## config.mk

```make
export PLATFORM = ihp-sg13g2
export DESIGN_NAME = compare_scan_ctrl
export DESIGN_NICKNAME = d
export VERILOG_FILES = /design/src/rtl/compare_pkg.sv /design/src/rtl/cmp_core.sv /design/src/rtl/compare_scan_ctrl.sv
export SDC_FILE = /design/constraint.sdc
export NUM_CORES = 1
export LEC_CHECK = 0
export BUFFER_PORTS_ARGS = -buffer_cell sg13g2_buf_2
export CAP_MARGIN = 20
export CELL_PAD_IN_SITES_DETAIL_PLACEMENT = 1
export CELL_PAD_IN_SITES_GLOBAL_PLACEMENT = 1
export CORE_UTILIZATION = 42
export CTS_BUF_LIST = sg13g2_buf_8
export DETAILED_ROUTE_END_ITERATION = 12
export PLACE_DENSITY_LB_ADDON = 0.1
export SETUP_SLACK_MARGIN = 0.3
export SLEW_MARGIN = 40
export SYNTH_ARGS = -nofsm -noshare
export SYNTH_HDL_FRONTEND = slang
export SYNTH_SLANG_ARGS = --single-unit
```

## constraint.sdc

```tcl
create_clock -name clk -period 1.45 [get_ports clk]
set_clock_uncertainty 0.1 [all_clocks]
set_input_delay 0.29 -clock clk [delete_from_list [all_inputs] [get_ports clk]]
set_output_delay 0.29 -clock clk [all_outputs]
set_load 0.005 [all_outputs]
```

## src/rtl/compare_pkg.sv

```systemverilog
// ----------------------------------------------------------------------------
// compare_pkg : shared state encoding and default sizing for compare_scan_ctrl
// Revision    : 1.0
// ----------------------------------------------------------------------------
`default_nettype none

package compare_pkg;

  localparam int DEF_WIDTH = 4;
  localparam int DEF_DEPTH = 8;

  typedef enum logic [1:0] {
    ST_IDLE    = 2'd0,
    ST_COLLECT = 2'd1,
    ST_DONE    = 2'd2
  } state_e;

endpackage

`default_nettype wire

```

## src/rtl/cmp_core.sv

```systemverilog
// ----------------------------------------------------------------------------
// cmp_core : combinational unsigned comparator of one operand against the
//            running max (gt/eq) and the running min (lt)
// Revision : 1.0
// ----------------------------------------------------------------------------
`default_nettype none

module cmp_core #(
  parameter int WIDTH = 4
) (
  input  logic [WIDTH-1:0] a,
  input  logic [WIDTH-1:0] b_max,
  input  logic [WIDTH-1:0] b_min,
  output logic             gt,
  output logic             lt,
  output logic             eq
);

  assign gt = (a > b_max);
  assign lt = (a < b_min);
  assign eq = (a == b_max);

endmodule

`default_nettype wire

```

## src/rtl/compare_scan_ctrl.sv

```systemverilog
// ----------------------------------------------------------------------------
// compare_scan_ctrl : frame sequencer tracking max/min, first-occurrence
//                     indices and beat count, with a held result handshake
// Revision          : 1.0
// ----------------------------------------------------------------------------
`default_nettype none

module compare_scan_ctrl
  import compare_pkg::*;
#(
  parameter int WIDTH = DEF_WIDTH,
  parameter int DEPTH = DEF_DEPTH,
  parameter int IDX_W = $clog2(DEPTH)
) (
  input  logic             clk,
  input  logic             rst_n,
  input  logic             start,
  input  logic             in_valid,
  input  logic [WIDTH-1:0] in_data,
  input  logic             in_last,
  output logic             in_ready,
  output logic             busy,
  output logic             res_valid,
  input  logic             res_ready,
  output logic [WIDTH-1:0] res_max,
  output logic [WIDTH-1:0] res_min,
  output logic [IDX_W-1:0] res_max_idx,
  output logic [IDX_W-1:0] res_min_idx,
  output logic [IDX_W:0]   res_count,
  output logic             res_all_eq,
  output logic             res_trunc
);

  localparam int             CNT_W    = IDX_W + 1;
  localparam logic [IDX_W:0] LAST_CNT = CNT_W'(DEPTH - 1);
  localparam logic [IDX_W:0] CNT_ONE  = CNT_W'(1);

  state_e state_q, state_d;

  logic [WIDTH-1:0] max_q, max_d, min_q, min_d;
  logic [IDX_W-1:0] max_idx_q, max_idx_d, min_idx_q, min_idx_d;
  logic [IDX_W:0]   cnt_q, cnt_d;
  logic             eq_q, eq_d;

  logic [WIDTH-1:0] res_max_q, res_max_d, res_min_q, res_min_d;
  logic [IDX_W-1:0] res_max_idx_q, res_max_idx_d, res_min_idx_q, res_min_idx_d;
  logic [IDX_W:0]   res_count_q, res_count_d;
  logic             res_all_eq_q, res_all_eq_d, res_trunc_q, res_trunc_d;

  logic w_gt, w_lt, w_eq;

  cmp_core #(.WIDTH(WIDTH)) u_cmp (
    .a     (in_data),
    .b_max (max_q),
    .b_min (min_q),
    .gt    (w_gt),
    .lt    (w_lt),
    .eq    (w_eq)
  );

  always_ff @(posedge clk or negedge rst_n) begin
    if (!rst_n) begin
      state_q       <= ST_IDLE;
      max_q         <= '0;
      min_q         <= '0;
      max_idx_q     <= '0;
      min_idx_q     <= '0;
      cnt_q         <= '0;
      eq_q          <= 1'b0;
      res_max_q     <= '0;
      res_min_q     <= '0;
      res_max_idx_q <= '0;
      res_min_idx_q <= '0;
      res_count_q   <= '0;
      res_all_eq_q  <= 1'b0;
      res_trunc_q   <= 1'b0;
    end else begin
      state_q       <= state_d;
      max_q         <= max_d;
      min_q         <= min_d;
      max_idx_q     <= max_idx_d;
      min_idx_q     <= min_idx_d;
      cnt_q         <= cnt_d;
      eq_q          <= eq_d;
      res_max_q     <= res_max_d;
      res_min_q     <= res_min_d;
      res_max_idx_q <= res_max_idx_d;
      res_min_idx_q <= res_min_idx_d;
      res_count_q   <= res_count_d;
      res_all_eq_q  <= res_all_eq_d;
      res_trunc_q   <= res_trunc_d;
    end
  end

  always_comb begin
    state_d       = state_q;
    max_d         = max_q;
    min_d         = min_q;
    max_idx_d     = max_idx_q;
    min_idx_d     = min_idx_q;
    cnt_d         = cnt_q;
    eq_d          = eq_q;
    res_max_d     = res_max_q;
    res_min_d     = res_min_q;
    res_max_idx_d = res_max_idx_q;
    res_min_idx_d = res_min_idx_q;
    res_count_d   = res_count_q;
    res_all_eq_d  = res_all_eq_q;
    res_trunc_d   = res_trunc_q;

    case (state_q)
      ST_IDLE: begin
        if (start) begin
          state_d = ST_COLLECT;
          cnt_d   = '0;
        end
      end

      ST_COLLECT: begin
        if (in_valid) begin
          cnt_d = cnt_q + CNT_ONE;
          if (cnt_q == '0) begin
            max_d     = in_data;
            min_d     = in_data;
            max_idx_d = '0;
            min_idx_d = '0;
            eq_d      = 1'b1;
          end else begin
            // Strict compares: ties keep the earliest index.
            if (w_gt) begin
              max_d     = in_data;
              max_idx_d = cnt_q[IDX_W-1:0];
            end
            if (w_lt) begin
              min_d     = in_data;
              min_idx_d = cnt_q[IDX_W-1:0];
            end
            // Max only grows and min only shrinks, so equality can only be lost.
            eq_d = eq_q & w_eq;
          end

          if (in_last || (cnt_q == LAST_CNT)) begin
            state_d       = ST_DONE;
            res_max_d     = max_d;
            res_min_d     = min_d;
            res_max_idx_d = max_idx_d;
            res_min_idx_d = min_idx_d;
            res_count_d   = cnt_d;
            res_all_eq_d  = eq_d;
            res_trunc_d   = ~in_last;
          end
        end
      end

      ST_DONE: begin
        if (res_ready) begin
          state_d = ST_IDLE;
        end
      end

      default: state_d = ST_IDLE;
    endcase
  end

  assign in_ready    = (state_q == ST_COLLECT);
  assign busy        = (state_q != ST_IDLE);
  assign res_valid   = (state_q == ST_DONE);
  assign res_max     = res_max_q;
  assign res_min     = res_min_q;
  assign res_max_idx = res_max_idx_q;
  assign res_min_idx = res_min_idx_q;
  assign res_count   = res_count_q;
  assign res_all_eq  = res_all_eq_q;
  assign res_trunc   = res_trunc_q;

endmodule

`default_nettype wire

```

==> reports/metrics.yaml, run 1 <==
slew_violations: 0
whs_path_depth: 2
r2r-end: "max_idx_q[1]$_DFFE_PN0P_"
timing.slew.headroom_pct: 89.4
synth_mux_area_share_pct: 7.75
fin_crit_sh_pct: 93.5
startpoint_type: "flop"
drt-pass1-iter-count: 4
period_needed_ps: 1360
hold_violations: 0
synth-seq-area-share_pct: 52.9
yosysWarnings: 1
fin_ws_ps: 93.7
fin_area_sq_um: 5040
io_pins: 33
power_frac_seq_pct: 50.0
design.core.area_sq_um: 8580
diodes: 0
synth-seq-cells: 41
post-dp-hpwl_microns: 5650
cap_violations: 0
switchingPower_mw: 1.32
worst_ep_required_time_ps: 1390
peakVddDrop_v: 0.00615
critPathMaxFanout: 3
rr_startpoint: "max_q[1]$_DFFE_PN0P_"
yosysUniqueCellTypes: 29
netSwitchingFraction_pct: 27.1
grt.total_usage_pct: 6.63
multi_input_area_sq_um: 1580
power_mw: 4.85
fmax_mhz: 737
antenna_found_initial: 0
mappedNetlistNets: 231
routed_wirelength_microns: 8220
drcViolationCount: 0
pwr-share-comb_pct: 33.7
cts-htree-levels: 3
p_int_mw: 3.54
postRouteAntennaNets: 0
port_buffers: 32
finish.utilization_pct: 58.8
min_path_type: "reg2reg"
die_area_sq_um: 16900
worstRegToRegCells: 8
synth_compound_area_share_pct: 12.9
crit_type: "reg2reg"
syn_to_final_growth_pct: 32.9
synthCells: 221
grt_pass1_vias: 2053
wl_per_cell_microns: 24.5
rows: 24
die_x_microns: 130
drive_above_1_share_pct: 27.2
status: "finished clean"
fanout_violations: 0
rsz0062_at_grt: "yes"
dp_slack_ps: -87.3
yosysTopAreaCell: "dfrbpq_1"
cts_buffers: 9
syn_area_per_cell_sq_um: 17.2
clk-insertion-delay-late_ps: 170
fillerInstances: 577
first_iter_violations: 88
final_common_cell: "buf_1"
root_buffer: "buf_8"
die_height_microns: 130
wl_metal4_microns: 164
tightest_slew_ps: 265
seqCellArea_sq_um: 2030
synth_area_sq_um: 3790
vias: 1885
wl_metal3_microns: 3550
synth.area.top_cells: "dfrbpq_1 53%, mux2_1 6.7%, o21ai_1 6.0%, nand2_1 4.6%, inv_1 3.2%"
setup_tns_ps: 0
wl_metal2_microns: 4500
crit_path_end_kind: "flop"
grt_remaining_overflow: 0
clock_path_buffers: 2
clk_pin_slew_ps: 30
regToRegSetupSlack_ps: 90
synth-xor-area-share_pct: 1.53
cts_num_sinks: 41
grt_pass1_wl_microns: 12800
grt_max_degree: 9
synth_simple_gate_area_share_pct: 17.8
start_util_pct: 44.2
nNetsFinal: 340
leakagePower_nw: 221
setup_violations: 0
synth_comb_area_leader: "simple AND/OR/NAND/NOR gates"
placed_area_sq_um: 4280
final_cell_mix: "60 x buf_1, 39 x buf_2, 31 x dfrbpq_1, 29 x inv_1, 25 x o21ai_1"
hold_path.startpoint: "res_min[3]$_DFFE_PN0P_"
pwr_density_cell_nw_per_um2: 963
via_per_inst: 5.63
hold_end: "res_min[3]$_DFFE_PN0P_"
hold_buffers: 0
gp_congestion: 0.475
cp.arrival_ps: 1290
cts_tree: "built"
taps: 0
synth.top_cell.area_share_pct: 52.9
clkPwrFrac_pct: 16.3
flip-flops by register name, summed over array words and instances (netlist names), 2 cells and up:
register / flops
res_min_idx: 3
min_q: 4
max_q: 4
res_max: 4
max_idx_q: 3
min_idx_q: 3
res_min: 4
state_q: 2
res_max_idx: 3
res_count: 4
cnt_q: 4
synth_stat cells:
cell      count
dfrbpq_1     41
o21ai_1      25
nand2_1      24
inv_1        22
mux2_1       14
a22oi_1      10
nand2b_1     10
nor2_1       10
a21oi_1       8
nand3_1       8
and2_1        6
buf_1         5
buf_8         4
nand4_1       4
nor2b_1       4
nor3_1        4
xnor2_1       4
a21o_1        3
a221oi_1      2
buf_2         2
mux2_2        2
or2_1         2
a21oi_2       1
nand3b_1      1
nor2_2        1
nor3_2        1
nor4_1        1
or2_2         1
or4_1         1
cell type report:
| cell class | count | area share, % |
|---|---|---|
| Clock buffer | 9 | 4.21 |
| Multi-Input combinational cell | 147 | 31.3 |
| Clock inverter | 7 | 0.756 |
| Sequential cell | 41 | 40.2 |
| Inverter | 22 | 2.37 |
| Timing Repair Buffer | 109 | 21.2 |
per-layer routing:
| layer | global-route usage, % | up-vias | share of wire, % |
|---|---|---|---|
| Metal1 | - | 1004 | - |
| Metal5 | 0 | - | 0 |
| Metal2 | 17.0 | 852 | 55 |
| Metal3 | 10.3 | 29 | 43 |
| Metal4 | 0.0826 | 0 | 2.0 |
critical path, stage by stage, from the launching register on:
cell      delay [ps]
dfrbpq_2         200
nand2b_1          70
a221oi_1         170
buf_2            130
a21oi_2           80
nor3_2           180
buf_1            140
o21ai_1           90
o21ai_1           50
power groups by stage:
stage / clock (mW) / combinational, mW / sequential, mW
after floorplan: 0 / 0.927 / 2.38
after global placement: 0 / 1.36 / 2.41
after detailed placement: 0 / 1.38 / 2.41
after CTS: 0.801 / 1.53 / 2.41
after global routing: 0.855 / 1.83 / 2.47
final: 0.791 / 1.64 / 2.43
through the flow:
stage	cells	hold WS, ps
2_1_floorplan	221	170
3_3_place_gp	283	172
3_5_place_dp	285	176
4_1_cts	325	184
5_1_grt	335	196
6_report	335	179
worst max path at each step:
stage	from	end	slack, ps	depth (start not counted)
CTS	in_data[1]	res_min[1]$_DFFE_PN0P_	200	8
global placement	in_data[1]	res_max[1]$_DFFE_PN0P_	-50	8
detailed placement	in_data[1]	res_max[0]$_DFFE_PN0P_	-90	8
finish	max_q[1]$_DFFE_PN0P_	max_idx_q[1]$_DFFE_PN0P_	90	8
floorplan	in_data[1]	max_q[1]$_DFFE_PN0P_	50	7
global route	max_q[1]$_DFFE_PN0P_	res_max[2]$_DFFE_PN0P_	10	8
kinds of logic (layout without fill, tap and decap cells):
logic type,after synthesis,in the layout
AOI/OAI and AO/OA,49,49
buffers and inverters,33,147
DFF,41,41
xor gates and xnor gates,4,4
and+or+nand+nor,78,78
muxes,16,16
repair_timing:
action	in CTS	in global routing
gates cloned	0	0
pin swaps	10	19
resized for setup	24	28
setup buffers	24	10
endpoints found under the setup margin	33	37
Power figures use the tool's default switching activity.
==> run 2: changes to the inputs <==
--- a/config.mk
+++ b/config.mk
@@ -12,9 +12,8 @@
 export CORE_UTILIZATION = 42
 export CTS_BUF_LIST = sg13g2_buf_8
 export DETAILED_ROUTE_END_ITERATION = 12
-export PLACE_DENSITY_LB_ADDON = 0.1
+export PLACE_DENSITY = 0.85
 export SETUP_SLACK_MARGIN = 0.3
-export SLEW_MARGIN = 40
 export SYNTH_ARGS = -nofsm -noshare
 export SYNTH_HDL_FRONTEND = slang
 export SYNTH_SLANG_ARGS = --single-unit
==> reports/metrics.yaml, run 2 (synthesized netlist as in run 1, its figures left out) <==
hold_end: "res_min_idx[1]$_DFFE_PN0P_"
status: "finished clean"
period_needed_ps: 1350  # -3.09 ps
cts_num_sinks: 41  # unchanged
slew_violations: 0  # unchanged
syn_to_final_growth_pct: 31.2
grt_pass1_vias: 2015  # -1.9%
pwr_density_cell_nw_per_um2: 991  # +3.0%
clk-insertion-delay-late_ps: 170  # about the same
clock_path_buffers: 2  # unchanged
postRouteAntennaNets: 0  # unchanged
startpoint_type: "input pin"
crit_chain: "buf_16 > nand2b_1 > a221oi_1 > buf_2 > a21oi_2 > nor3_2 > buf_1 > nor2_2 > mux2_1"
drt-pass1-iter-count: 4  # unchanged
peakVddDrop_v: 0.00586  # -4.7%
taps: 0  # unchanged
fanout_violations: 0  # unchanged
cts_buffers: 9  # unchanged
port_buffers: 32  # unchanged
worst_ep_required_time_ps: 1400  # about the same
cts_tree: "built"
r2r-end: "max_q[2]$_DFFE_PN0P_"
grt_remaining_overflow: 0  # unchanged
fin_ws_ps: 96.8  # +3.09 ps
power_frac_seq_pct: 49.2  # -0.8 points
critPathBufInv: 3  # +1
design.core.area_sq_um: 8580  # unchanged
fmax_mhz: 739  # +0.23%
die_x_microns: 130  # unchanged
nNetsFinal: 333  # -2.1%
io_pins: 33  # unchanged
whs_path_depth: 2  # unchanged
hold_path.startpoint: "res_min_idx[1]$_DFFE_PN0P_"
start_util_pct: 44.2  # unchanged
root_buffer: "buf_8"
tightest_slew_ps: 230  # -34.7 ps
power_mw: 4.93  # +1.6%
clk_pin_slew_ps: 30  # about the same
min_path_type: "reg2reg"
final_common_cell: "buf_1"
diodes: 0  # unchanged
rsz0062_at_grt: "yes"
drcViolationCount: 0  # unchanged
finish.utilization_pct: 58.0  # -0.76 points
cp.arrival_ps: 1310  # +20 ps
switchingPower_mw: 1.40  # +6.1%
grt_max_degree: 9  # unchanged
hold_violations: 0  # unchanged
p_int_mw: 3.54  # about the same
dp_slack_ps: -61.0  # +26.3 ps
leakagePower_nw: 225  # +1.9%
fin_crit_sh_pct: 93.3  # -0.21 points
antenna_found_initial: 0  # unchanged
die_area_sq_um: 16900  # unchanged
cpMaxStageDelayCell: "mux2_1"
final_cell_mix: "55 x buf_1, 37 x buf_2, 31 x dfrbpq_1, 29 x inv_1, 25 x o21ai_1"
clkPwrFrac_pct: 16.0  # -0.3 points
crit_family: "simple AND/OR/NAND/NOR gates"
grt_pass1_wl_microns: 14300  # +11%
drive_above_1_share_pct: 27.4  # +0.27 points
via_per_inst: 6.05  # +7.6%
netSwitchingFraction_pct: 28.3  # +1.2 points
critPathMaxFanout: 5  # +2
crit_type: "in2reg"
timing.slew.headroom_pct: 90.8  # +1.4 points
pwr-share-comb_pct: 34.8  # +1.1 points
wl_per_cell_microns: 28.0  # +14%
placedCellCount: 277  # -2.8%
setup_violations: 0  # unchanged
grt.total_usage_pct: 7.55  # +0.92 points
rr_startpoint: "max_q[1]$_DFFE_PN0P_"
worstRegToRegCells: 8  # unchanged
die_height_microns: 130  # unchanged
post-dp-hpwl_microns: 5530  # -2.0%
cpPeakStageDelay_ps: 160  # -40 ps
first_iter_violations: 116  # +32%
regToRegSetupSlack_ps: 100  # about the same
cap_violations: 0  # unchanged
stdcell_count: 328  # -2.1%
rows: 24  # unchanged
vias: 1985  # +5.3%
gp_congestion: 0.486  # +2.3%
crit_path_end_kind: "flop"
cts-htree-levels: 3  # unchanged
hold_buffers: 0  # unchanged
routed_wirelength_microns: 9170  # +12%
-- run 2: cell types whose count changed in the layout (fill, tap and decap cells not counted), moves of 2 or more --
cell / before / now
buf_1: 60 / 55
nand2_1: 18 / 21
nand2_2: 6 / 3
buf_2: 39 / 37
buf_4: 0 / 2
buf_8: 17 / 15
-- run 2: how the worst max path moves through the flow --
stage / start / endpoint / slack (ps) / cells after the start
2_1_floorplan: in_data[1] / max_q[1]$_DFFE_PN0P_ / 50 / 7
3_3_place_gp: in_data[1] / res_max[0]$_DFFE_PN0P_ / -30 / 8
3_5_place_dp: in_data[1] / res_max[0]$_DFFE_PN0P_ / -60 / 8
4_1_cts: in_data[1] / res_max[0]$_DFFE_PN0P_ / 180 / 10
5_1_grt: max_q[1]$_DFFE_PN0P_ / res_max_idx[2]$_DFFE_PN0P_ / 30 / 9
6_report: in_data[1] / max_q[2]$_DFFE_PN0P_ / 100 / 9
-- run 2: cell type report --
class                      instances  area, sq um
fill                             574         3600
sequential                        41         2030
multi-input combinational        147         1580
timing repair buffer             102          996
clock buffer                       9          212
inverter                          22          120
clock inverter                     7         38.1
-- run 2: layer usage --
layer	track usage (%)	wire length, microns	up-vias
Metal5	0	0	-
Metal4	0.0826	263	0
Metal3	10.9	3720	51
Metal2	20.5	5190	941
Metal1	-	-	993
-- run 2: what timing repair did --
action / 4_1_cts / 5_1_grt
setup endpoints to repair: 34 / 38
resized for setup: 23 / 21
setup buffers: 27 / 8
pin swaps: 17 / 19
-- run 2: worst min-delay path, stage by stage (launching register included) --
cell	delay [ps]
dfrbpq_1	170
nand2_1	30
o21ai_1	40
-- run 2: through the flow --
stage | hold WS, ps | instance area [sq um] | setup TNS, ps
after floorplan | 170 | 3860 | 0
after global placement | 172 | 4200 | -45.4
after detailed placement | 176 | 4200 | -316
after CTS | 174 | 4790 | 0
after global routing | 177 | 4980 | 0
final | 179 | 4980 | 0
-- run 2: power groups by stage --
| stage | clock network (mW) | logic, mW | registers (mW) |
|---|---|---|---|
| global route | 0.846 | 1.90 | 2.47 |
| global placement | 0 | 1.31 | 2.41 |
| detailed placement | 0 | 1.34 | 2.43 |
| finish | 0.790 | 1.71 | 2.43 |
| CTS | 0.798 | 1.55 | 2.41 |
| floorplan | 0 | 0.927 | 2.38 |
==> run 3: changes to the inputs <==
--- a/config.mk
+++ b/config.mk
@@ -12,8 +12,9 @@
 export CORE_UTILIZATION = 42
 export CTS_BUF_LIST = sg13g2_buf_8
 export DETAILED_ROUTE_END_ITERATION = 12
-export PLACE_DENSITY = 0.85
+export PLACE_DENSITY = 0.87
 export SETUP_SLACK_MARGIN = 0.3
+export SLEW_MARGIN = 40
 export SYNTH_ARGS = -nofsm -noshare
 export SYNTH_HDL_FRONTEND = slang
 export SYNTH_SLANG_ARGS = --single-unit
==> reports/metrics.yaml, run 3 (synthesized netlist as in run 1, its figures left out) <==
gp_congestion: 0.487  # +0.14%
placedCellCount: 277  # unchanged
cts_tree: "built"
rr_startpoint: "max_q[1]$_DFFE_PN0P_"
drt-pass1-iter-count: 4  # unchanged
grt_pass1_vias: 1996  # -0.94%
diodes: 0  # unchanged
fanout_violations: 0  # unchanged
grt.total_usage_pct: 6.73  # -0.82 points
drive_above_1_share_pct: 29.0  # +1.5 points
stdcell_count: 314  # -4.3%
cts_num_sinks: 41  # unchanged
startpoint_type: "flop"
fin_crit_sh_pct: 90.9  # -2.4 points
clk_pin_slew_ps: 30  # about the same
setup_violations: 0  # unchanged
crit_type: "reg2reg"
setup_tns_ps: 0  # unchanged
die_area_sq_um: 16900  # unchanged
period_needed_ps: 1320  # -34.4 ps
syn_to_final_growth_pct: 28.6
root_buffer: "buf_8"
worstRegToRegCells: 8  # unchanged
port_buffers: 32  # unchanged
post-dp-hpwl_microns: 5790  # +4.6%
fillerInstances: 580  # +1.0%
pwr_density_cell_nw_per_um2: 989  # -0.18%
crit_path_end_kind: "flop"
status: "finished clean"
cp.arrival_ps: 1260  # -50 ps
cts-htree-levels: 3  # unchanged
first_iter_violations: 95  # -18%
nNetsFinal: 319  # -4.2%
taps: 0  # unchanged
die_x_microns: 130  # unchanged
whs_path_depth: 2  # unchanged
cts_buffers: 9  # unchanged
final_common_cell: "buf_2"
vias: 1853  # -6.6%
hold_path.startpoint: "in_last"
leakagePower_nw: 229  # +1.6%
rsz0062_at_grt: "yes"
r2r-end: "res_max_idx[1]$_DFFE_PN0P_"
final_cell_mix: "41 x buf_2, 35 x dfrbpq_1, 35 x buf_1, 29 x inv_1, 25 x o21ai_1"
antenna_found_initial: 0  # unchanged
worst_ep_required_time_ps: 1400  # about the same
fmax_mhz: 758  # +2.6%
rows: 24  # unchanged
via_per_inst: 5.90  # -2.5%
wl_per_cell_microns: 26.4  # -5.8%
power_mw: 4.83  # -2.1%
die_height_microns: 130  # unchanged
tightest_slew_ps: 192  # -38.6 ps
whs_ps: 183  # +3.73 ps
start_util_pct: 44.2  # unchanged
placed_area_sq_um: 4210  # +0.26%
cap_violations: 0  # unchanged
regToRegSetupSlack_ps: 130  # +30 ps
drcViolationCount: 0  # unchanged
slew_violations: 0  # unchanged
hold_violations: 0  # unchanged
peakVddDrop_v: 0.00585  # -0.18%
timing.slew.headroom_pct: 92.4  # +1.5 points
clk-insertion-delay-late_ps: 180  # about the same
critPathMaxFanout: 3  # -2
grt_remaining_overflow: 0  # unchanged
grt_pass1_wl_microns: 12900  # -9.7%
fin_area_sq_um: 4880  # -1.9%
routed_wirelength_microns: 8270  # -9.8%
design.core.area_sq_um: 8580  # unchanged
hold_end: "res_trunc$_DFFE_PN0P_"
grt_max_degree: 9  # unchanged
min_path_type: "in2reg"
io_pins: 33  # unchanged
postRouteAntennaNets: 0  # unchanged
clock_path_buffers: 2  # unchanged
run 3: worst max path at each step:
stage                         startpoint                         end  slack [ps]
global placement              in_data[1]      res_max[1]$_DFFE_PN0P_         0.2
floorplan                     in_data[1]        max_q[1]$_DFFE_PN0P_          50
global route        min_q[1]$_DFFE_PN0P_      res_min[1]$_DFFE_PN0P_          40
detailed placement            in_data[1]      res_max[0]$_DFFE_PN0P_         -60
CTS                           in_data[1]      res_max[2]$_DFFE_PN0P_         170
finish              max_q[1]$_DFFE_PN0P_  res_max_idx[1]$_DFFE_PN0P_         130
run 3: area by class of cell:
cell class	instances	area, sq um	share of cell area, %
Sequential cell	41	2020	41.4
Timing Repair Buffer	88	913	18.7
Multi-Input combinational cell	147	1580	32.3
Clock buffer	9	212	4.35
Inverter	22	120	2.45
Clock inverter	7	38.1	0.781
run 3: timing repair:
action                     4_1_cts  5_1_grt
hold buffers                     0        0
gates resized for setup         21       27
pin swaps                       13       21
setup endpoints to repair       33       34
setup buffers                   12        9
run 3: critical path, stage by stage (launching register included):
cell	delay [ps]
dfrbpq_2	190
nand2b_1	90
a221oi_1	160
buf_2	140
a21oi_2	80
buf_1	80
nor2_2	80
mux2_1	180
o21ai_1	100
run 3: power by group:
group / internal [mW] / switching (mW)
clock network: 0.470 / 0.313
registers: 2.22 / 0.204
logic: 0.825 / 0.797
total: 3.51 / 1.31
run 3: stage by stage:
step | setup WS [ps] | utilization, %
2_1_floorplan | 48.4 | -
3_3_place_gp | 0.219 | 49.1
3_5_place_dp | -64.3 | 49.1
4_1_cts | 173 | 54.2
5_1_grt | 39.6 | 56.9
6_report | 131 | 56.9
run 3: metal layers:
layer   GRT usage (%)  wire (microns)
Metal2           17.2            4720
Metal3           10.6            3500
Metal4              0              58
Metal5              0               0
